**src/rtl/darkriscv_mon_pkg.sv**
```systemverilog
// Shared definitions for the memory access monitor: opcodes, fault codes,
// FSM states and the pipeline record passed from classify to update stage.
package darkriscv_mon_pkg;

    localparam logic [6:0] OP_LOAD  = 7'b0000011;
    localparam logic [6:0] OP_STORE = 7'b0100011;
    localparam logic [2:0] F3_WORD  = 3'b010;

    typedef enum logic [1:0] {
        ERR_NONE     = 2'b00,
        ERR_LOAD     = 2'b01,
        ERR_STORE    = 2'b10,
        ERR_MISALIGN = 2'b11
    } err_code_e;

    typedef enum logic [1:0] {
        ST_DISARMED = 2'b00,
        ST_ARMED    = 2'b01,
        ST_FAULT    = 2'b10
    } state_e;

    typedef struct packed {
        logic        valid;
        logic        is_store;
        err_code_e   code;
        logic [31:0] addr;
    } access_s;

    // Fault code for an unmapped or permission-denied access of the given kind
    function automatic err_code_e denied_code(input logic is_store);
        return is_store ? ERR_STORE : ERR_LOAD;
    endfunction

endpackage

```
**src/rtl/mem_region_match.sv**
```systemverilog
// Combinational check of one word address against an inclusive region.
module mem_region_match
    import darkriscv_mon_pkg::*;
#(
    parameter logic [31:0] BASE  = '0,
    parameter logic [31:0] LIMIT = '0,
    parameter logic [1:0]  PERM  = '0
) (
    input  logic [31:0] waddr,
    output logic        hit,
    output logic [1:0]  perm
);

    logic [32:0] lo_diff;
    logic [32:0] hi_diff;

    // Bounds tested via the borrow of a 33-bit subtraction so a zero base
    // does not degenerate into a constant comparison
    always_comb begin
        lo_diff = {1'b0, waddr} - {1'b0, BASE};
        hi_diff = {1'b0, LIMIT} - {1'b0, waddr};
        hit     = !lo_diff[32] && !hi_diff[32];
        perm    = PERM;
    end

endmodule

```
**config.mk**
```make
export PLATFORM = ihp-sg13g2
export DESIGN_NAME = mem_region_match
export DESIGN_NICKNAME = d
export VERILOG_FILES = /design/src/rtl/darkriscv_mon_pkg.sv /design/src/rtl/mem_region_match.sv
export SDC_FILE = /design/constraint.sdc
export NUM_CORES = 1
export LEC_CHECK = 0
export ABC_AREA = 1
export BUFFER_PORTS_ARGS = -buffer_cell sg13g2_buf_1
export CAP_MARGIN = 10
export CORE_AREA = 18 18 81 84
export DETAILED_ROUTE_END_ITERATION = 16
export DIE_AREA = 0 0 99 102
export PLACE_DENSITY = 0.33
export SYNTH_ARGS = -nofsm -noshare
export SYNTH_HDL_FRONTEND = slang
export SYNTH_SLANG_ARGS = --single-unit
```
**constraint.sdc**
```tcl
create_clock -name vclk -period 1.2
set_clock_uncertainty 0.2 [all_clocks]
set_input_delay 0.12 -clock vclk [all_inputs]
set_output_delay 0.12 -clock vclk [all_outputs]
set_load 0.03 [all_outputs]
```
==> results.md, run 1 <==
- Max-fanout violation count: 0
- Synth cell types: 6
- Period utilization: 79.5%
- Final hold vios: 0
- Core area: between 4000 and 5000 um2
- Comb power: approximately 0.044 mW
- Area growth syn-to-layout: 76.2%
- Sw Share: between 40% and 50%
- CLK BUF: 0
- Hold Startpoint: waddr[19]
- Crit Path Category: input pin to primary output
- Overflow after GRT: 0
- Worst min path class: input pin to primary output
- Die Y-Extent: 102 um
- GPL Wtd Cong: approximately 0.52
- Critical-path cell list: buf_1, nor2_2, nand2_2, nor2_2, nand2_1, nor2_1, buf_1
- Share of cells above drive strength 1: about a quarter
- Metal2 WL: about 550 um
- Initial antenna violation count: 0
- Wire length on Metal4: 0 um
- Final nets: 100
- Cell area after layout: between 500 and 600 um2
- Post-Syn Instances: 34
- # rows: 17
- Vias per inst: 3.89
- CP arrival: about 0.63 ns
- Total Routing Usage GR: ~1.7%
- DRT Pass-1 Iters: 2
- Syn_area_per_cell: 8.97 um2
- Internal power: 0.0227 mW
- Comb pwr share: about 100%
- Max cap viols: 0
- WP buf/inv: 2
- Power density over the cells: ~80 nW/um2
- Register area share after synthesis: 0%
- Fin util: 13.4%
- Setup bufs post-CTS: 0
- Post-place instance area: between 500 and 600 um2
- Max-slew violation count: 0
- Endpoints failing setup: 0
- Tap cells: 0
- Max VDD drop: between 0.2 and 0.25 mV
- Post_cts resized: 0
- Outcome: finished, final reports clean
- Crit end category: primary output
- Diodes inserted: 0
- Seq_cells: 0
- Worst path depth: 7
- Global-route wire length before repair: between 1.5 and 2 mm
- Crit path max fanout: 1
- CP Data Required Time: 0.88 ns
- Critical Path Max Stage Delay: about 0.16 ns
- Die width: roughly 100 um
- Ys Warns: 0
- DRC: 0
- Register area: 0 um2
- Switching pwr: between 0.02 and 0.025 mW
- Slew @ Worst Pin: 0.139 ns
- Top power group: combinational logic
- DR iter-0 viols: 4
- Routed Antenna Nets: 0
- RSZ-0062 raised after global routing: false
- Vias in the first global route: 310
- Netlist Area Pre-Place: 305 um2
- Post-layout minimum cycle time: 0.954 ns
- Largest net degree at the start of global routing: 2
- Initial Util: 7.60%
- Top Ports: 35
- CP max stage cell: buf_1
- P_seq: 0 mW
- Port Buffer Count: 33
- Post-DP HPWL: about 1.3 mm
- F_max: 1050 MHz
- Die area: 10100 um2
- Post-DR wirelength/cell: ~20 um
- Hold path depth: 7
- Crit-path leading delay family: simple AND/OR/NAND/NOR gates
- LEAKAGE: 214 nW
- Number of hold buffers added after CTS: 0
- Final wirelength: between 1 and 1.5 mm
- DR vias: 257
- Final setup TNS: 0 ns
- Wire length on Metal3: about 750 um
- Sequential Power Share: 0%
- Worst hold endpoint: hit
- Relative slew margins: 94.5%
- Startpoint types: input pin
## metal layers
layer   part of all wire, %  global-route usage, %  vias to the layer above
Metal5                    0                      0                        -
Metal4                    0                      0                        0
Metal3                   58                   3.42                        0
Metal2                   42                   3.39                       96
Metal1                    -                      -                      161
## logic make-up after synthesis
logic type / after synthesis / share of synthesized area (%)
buffers and inverters: 2 / 4.76
and+or+nand+nor: 31 / 92.9
other: 1 / 2.38
## stage by stage
step                      hold WS, ns  total power, mW  cells  worst slack (ns)
final                           0.368           0.0439     66             0.246
after detailed placement        0.375           0.0438     66             0.212
after floorplan                 0.231           0.0167     35             0.344
after CTS                       0.375           0.0439     66             0.212
after global routing            0.437           0.0493     66             0.101
after global placement          0.380           0.0435     66             0.226
## power by group through the flow
stage / sequential [mW] / clock, mW / combinational [mW]
2_1_floorplan: 0 / 0 / 0.0167
3_3_place_gp: 0 / 0 / 0.0435
3_5_place_dp: 0 / 0 / 0.0438
4_1_cts: 0 / 0 / 0.0439
5_1_grt: 0 / 0 / 0.0493
## area by class of cell
| class | count | area, um2 |
|---|---|---|
| tie cells | 2 | 14.5 |
| repair buffers | 33 | 240 |
| fillers | 326 | 3470 |
| multi-input cells | 31 | 283 |
## worst max-delay path by stage
stage	from	endpoint
after detailed placement	waddr[11]	hit
after global routing	waddr[22]	hit
after floorplan	waddr[20]	hit
final	waddr[20]	hit
after CTS	waddr[11]	hit
after global placement	waddr[11]	hit
## cells in the final DEF, fill, tap and decap left out
cell type and n:
nor2_1 7, tielo 2, nand2_1 8, nand2_2 2
nor2_2 14, buf_1 33
## synthesized netlist by cell type
master,count,area (um2)
tielo,1,7.26
nor2_1,7,50.8
nand2_1,8,58.1
nand2_2,2,21.8
buf_1,2,14.5
nor2_2,14,152
(Power assumes the default switching activity.)
==> run 2: changes to the inputs <==
clock period = 1 ns   (was 1.2 ns; I/O delays follow)
==> results.md, run 2 (synthesis results as in run 1) <==
- Outcome: finished, final reports clean (unchanged)
- Comb power: 0.0525 mW (was 0.0437 mW)
- Final wirelength: 1.29 mm (was 1.31 mm)
- Max VDD drop: 0.235 mV (was 0.201 mV)
- Register area: 0 um2 (unchanged)
- Crit end category: primary output (unchanged)
- Core area: 4010 um2 (unchanged)
- Post_cts resized: 0 (unchanged)
- DRC: 0 (unchanged)
- Seq_cells: 0 (unchanged)
- Post-DR wirelength/cell: 19.6 um (was 19.8 um)
- Total Routing Usage GR: 1.69% (was 1.71%)
- Switching pwr: 0.0253 mW (was 0.0210 mW)
- Diodes inserted: 0 (unchanged)
- Post-layout minimum cycle time: 0.884 ns
- Tap cells: 0 (unchanged)
- Share of cells above drive strength 1: 28.8% (was 24.2%)
- Number of hold buffers added after CTS: 0 (unchanged)
- Routed Antenna Nets: 0 (unchanged)
- Top power group: combinational logic (unchanged)
- Slew @ Worst Pin: 0.0768 ns (was 0.139 ns)
- GPL Wtd Cong: 0.516 (unchanged)
- Crit Path Category: input pin to primary output (unchanged)
- Setup bufs post-CTS: 0 (unchanged)
- Wire length on Metal3: 749 um (was 752 um)
- Area growth syn-to-layout: 81.0% (was 76.2%)
- Die area: 10100 um2 (unchanged)
- Commonest non-fill, non-tap cell in the layout: buf_1 (unchanged)
- Comb pwr share: 99.6% (was 99.5%)
- Relative slew margins: 96.9% (was 94.5%)
- Initial antenna violation count: 0 (unchanged)
- DR vias: 257 (unchanged)
- LEAKAGE: 215 nW (was 214 nW)
- Fin util: 13.8% (was 13.4%)
- DRT Pass-1 Iters: 2 (unchanged)
- Largest net degree at the start of global routing: 2 (unchanged)
- Metal2 WL: 542 um (was 552 um)
- Max cap viols: 0 (unchanged)
- Sw Share: 47.9% (was 47.7%)
- Endpoints failing setup: 0 (unchanged)
- Initial Util: 7.60% (unchanged)
- Crit path max fanout: 1 (unchanged)
- # rows: 17 (unchanged)
- CLK BUF: 0 (unchanged)
- Top Ports: 35 (unchanged)
- CP arrival: 0.58 ns (was 0.63 ns)
- Vias per inst: 3.89 (unchanged)
- Overflow after GRT: 0 (unchanged)
- Final setup TNS: 0 ns (unchanged)
- Finished Layout Cells: 66 (unchanged)
- Vias in the first global route: 322 (was 310)
- P_seq: 0 mW
- F_max: 1130 MHz
- Die Y-Extent: 102 um (unchanged)
- Placed Instances: 66 (unchanged)
- Max-slew violation count: 0 (unchanged)
- Sequential Power Share: 0% (about the same)
- Hold WS: 0.290 ns (was 0.368 ns)
- Final nets: 100 (unchanged)
- Post-DP HPWL: 1.26 mm (was 1.27 mm)
- RSZ-0062 raised after global routing: false (unchanged)
- Final hold vios: 0 (unchanged)
- CP Data Required Time: 0.70 ns (was 0.88 ns)
- Commonest non-fill, non-tap cells in the layout: buf_1 (32), nor2_2 (15), nand2_1 (7) (was buf_1 (33), nor2_2 (14), nand2_1 (8))
- Port Buffer Count: 33 (unchanged)
- Hold path depth: 7 (unchanged)
- Max-fanout violation count: 0 (unchanged)
- Die width: 99 um (unchanged)
- Worst min path class: input pin to primary output (unchanged)
- DR iter-0 viols: 6 (was 4)
- Power density over the cells: 95.6 nW/um2 (was 81.7 nW/um2)
- Global-route wire length before repair: 1.94 mm (was 1.92 mm)
- Period utilization: between 80% and 90%
- Startpoint types: input pin (unchanged)
- Wire length on Metal4: 0 um (unchanged)
- Internal power: 0.0273 mW (was 0.0227 mW)
-- run 2: changes by cell type in the layout (fill, tap and decap cells not counted) --
cell / previous run / this run
buf_1: 33 / 32
buf_4: 0 / 1
nand2_1: 8 / 7
nand2_2: 2 / 3
nor2_1: 7 / 6
nor2_2: 14 / 15
-- run 2: metal layers --
metal	vias up	part of all wire (%)	GRT usage, %
Metal1	161	-	-
Metal3	0	58	3.20
Metal4	0	0	0
Metal2	96	42	3.57
Metal5	-	0	0
-- run 2: final timing paths --
kind,slack (ns),end,from
worst max-delay path,0.12,hit,waddr[11]
worst min-delay path,0.29,hit,waddr[4]
-- run 2: critical path: stages --
cell,delay (ns)
buf_1,0.05
nor2_1,0.06
nand2_1,0.05
nor2_1,0.08
nand2_2,0.07
nor2_2,0.06
buf_4,0.11
-- run 2: layout make-up --
class,instances,area (um2)
Multi-Input combinational cell,31,290
Tie cell,2,14.5
Fill cell,320,3460
Timing Repair Buffer,33,247
-- run 2: power by group through the flow --
stage	sequential, mW	clock (mW)	combinational [mW]
floorplan	0	0	0.0201
global placement	0	0	0.0522
detailed placement	0	0	0.0528
CTS	0	0	0.0530
global route	0	0	0.0597
-- run 2: per-stage QoR --
step           power (mW)  worst slack [ns]  area [um2]
3_3_place_gp       0.0522            0.0660         537
4_1_cts            0.0530            0.0625         537
6_report           0.0527             0.116         552
5_1_grt            0.0597            0.0143         552
3_5_place_dp       0.0528            0.0625         537
2_1_floorplan      0.0201             0.184         312
==> run 3: changes to the inputs <==
SETUP_SLACK_MARGIN = 0.15   (was default)
==> results.md, run 3 (synthesis results as in run 1) <==
- Fin util: 15.1% (was 13.8%)
- Final hold vios: 0 (unchanged)
- Outcome: finished, final reports clean (unchanged)
- Comb pwr share: 99.7% (was 99.6%)
- # rows: 17 (unchanged)
- F_max: 1170 MHz (was 1130 MHz)
- RSZ-0062 raised after global routing: true (was false)
- DRT Pass-1 Iters: 3 (was 2)
- Hold Startpoint: waddr[4] (unchanged)
- Global-route wire length before repair: 1.94 mm (about the same)
- Max-slew violation count: 0 (unchanged)
- Fillers: 320 (unchanged)
- Crit path max fanout: 1 (unchanged)
- Post-layout minimum cycle time: 0.854 ns (was 0.884 ns)
- CP arrival: 0.55 ns (was 0.58 ns)
- Startpoint types: input pin (unchanged)
- Endpoints failing setup: 0 (unchanged)
- Number of hold buffers added after CTS: 0 (unchanged)
- Vias per inst: 3.92 (was 3.89)
- Diodes inserted: 0 (unchanged)
- Multi-input gate area: 334 um2 (was 290 um2)
- Slew @ Worst Pin: 0.0674 ns (was 0.0768 ns)
- Max VDD drop: 0.235 mV (about the same)
- Die width: 99 um (unchanged)
- CP Data Required Time: 0.70 ns (about the same)
- Seq_cells: 0 (unchanged)
- Share of cells above drive strength 1: 47.0% (was 28.8%)
- Crit end category: primary output (unchanged)
- Relative slew margins: 97.3% (was 96.9%)
- Wire length on Metal3: 753 um (was 749 um)
- P_seq: 0 mW
- Port Buffer Count: 33 (unchanged)
- Internal power: 0.0286 mW (was 0.0273 mW)
- Sw Share: 50.6% (was 47.9%)
- Metal2 WL: 571 um (was 542 um)
- Crit. Startpoint: waddr[11] (unchanged)
- Commonest non-fill, non-tap cell in the layout: buf_1 (unchanged)
- DR iter-0 viols: 7 (was 6)
- Post-DR wirelength/cell: 20.1 um (was 19.6 um)
- Setup bufs post-CTS: 0 (unchanged)
- DR vias: 259 (was 257)
- Top power group: combinational logic (unchanged)
- Overflow after GRT: 0 (unchanged)
- Largest net degree at the start of global routing: 2 (unchanged)
- Initial antenna violation count: 0 (unchanged)
- Switching pwr: 0.0295 mW (was 0.0253 mW)
- Period utilization: 85.4% (was 88.4%)
- CLK BUF: 0 (unchanged)
- Initial Util: 7.60% (unchanged)
- DRC: 0 (unchanged)
- Tap cells: 0 (unchanged)
- Comb power: 0.0580 mW (was 0.0525 mW)
- Worst min path class: input pin to primary output (unchanged)
- Crit Path Category: input pin to primary output (unchanged)
- Core area: 4010 um2 (unchanged)
- Routed Antenna Nets: 0 (unchanged)
- Register area: 0 um2 (unchanged)
- Commonest non-fill, non-tap cells in the layout: buf_1 (32), nor2_2 (20), nand2_2 (10) (was buf_1 (32), nor2_2 (15), nand2_1 (7))
- Sequential Power Share: 0% (about the same)
- Die Y-Extent: 102 um (unchanged)
- GPL Wtd Cong: 0.516 (unchanged)
- Final setup TNS: 0 ns (unchanged)
- Total Routing Usage GR: 1.70% (was 1.69%)
- Area growth syn-to-layout: 98.2% (was 81.0%)
- Top Ports: 35 (unchanged)
- Final nets: 100 (unchanged)
- Post-DP HPWL: 1.26 mm (unchanged)
- Die area: 10100 um2 (unchanged)
- Hold path depth: 7 (unchanged)
- Vias in the first global route: 323 (was 322)
- Wire length on Metal4: 0 um (unchanged)
- LEAKAGE: 212 nW (was 215 nW)
- Power density over the cells: 96.4 nW/um2 (was 95.6 nW/um2)
- Final wirelength: 1.32 mm (was 1.29 mm)
- Max cap viols: 0 (unchanged)
- Max-fanout violation count: 0 (unchanged)
## run 3: timing repair
| action | in CTS | in global routing |
|---|---|---|
| gates cloned | 0 | 0 |
| endpoints found under the setup margin | 1 | 1 |
| gates resized for setup | 1 | 16 |
| pin swaps | 0 | 8 |
## run 3: worst max-delay path: stages
cell	delay [ns]
buf_1	0.06
nor2_2	0.06
nand2_2	0.06
nor2_2	0.06
nand2_2	0.06
nor2_2	0.06
buf_8	0.09
## run 3: power by group through the flow
stage | Combinational (mW) | Clock [mW] | Sequential (mW)
global route | 0.0644 | 0 | 0
CTS | 0.0530 | 0 | 0
detailed placement | 0.0528 | 0 | 0
global placement | 0.0522 | 0 | 0
floorplan | 0.0201 | 0 | 0
## run 3: routing by layer
| layer | share of wire [%] | global-route usage (%) | vias to the layer above |
|---|---|---|---|
| Metal4 | 0 | 0 | 0 |
| Metal2 | 43 | 3.53 | 98 |
| Metal3 | 57 | 3.27 | 0 |
| Metal5 | 0 | 0 | - |
| Metal1 | - | - | 161 |
## run 3: through the flow
stage | instances | setup slack, ns | hold WS, ns | total power, mW | instance area [um2]
after floorplan | 35 | 0.184 | 0.191 | 0.0201 | 312
after global placement | 66 | 0.0660 | 0.340 | 0.0522 | 537
after detailed placement | 66 | 0.0625 | 0.338 | 0.0528 | 537
after CTS | 66 | 0.0961 | 0.312 | 0.0530 | 539
after global routing | 66 | 0.0943 | 0.310 | 0.0644 | 604
final | 66 | 0.146 | 0.283 | 0.0582 | 604
## run 3: layout make-up
type                            instances  area share (%)
Tie cell                                2            2.40
Timing Repair Buffer                   33            42.3
Multi-Input combinational cell         31            55.3
## run 3: final timing paths
kind | to
hold / removal | hit
setup / recovery | hit
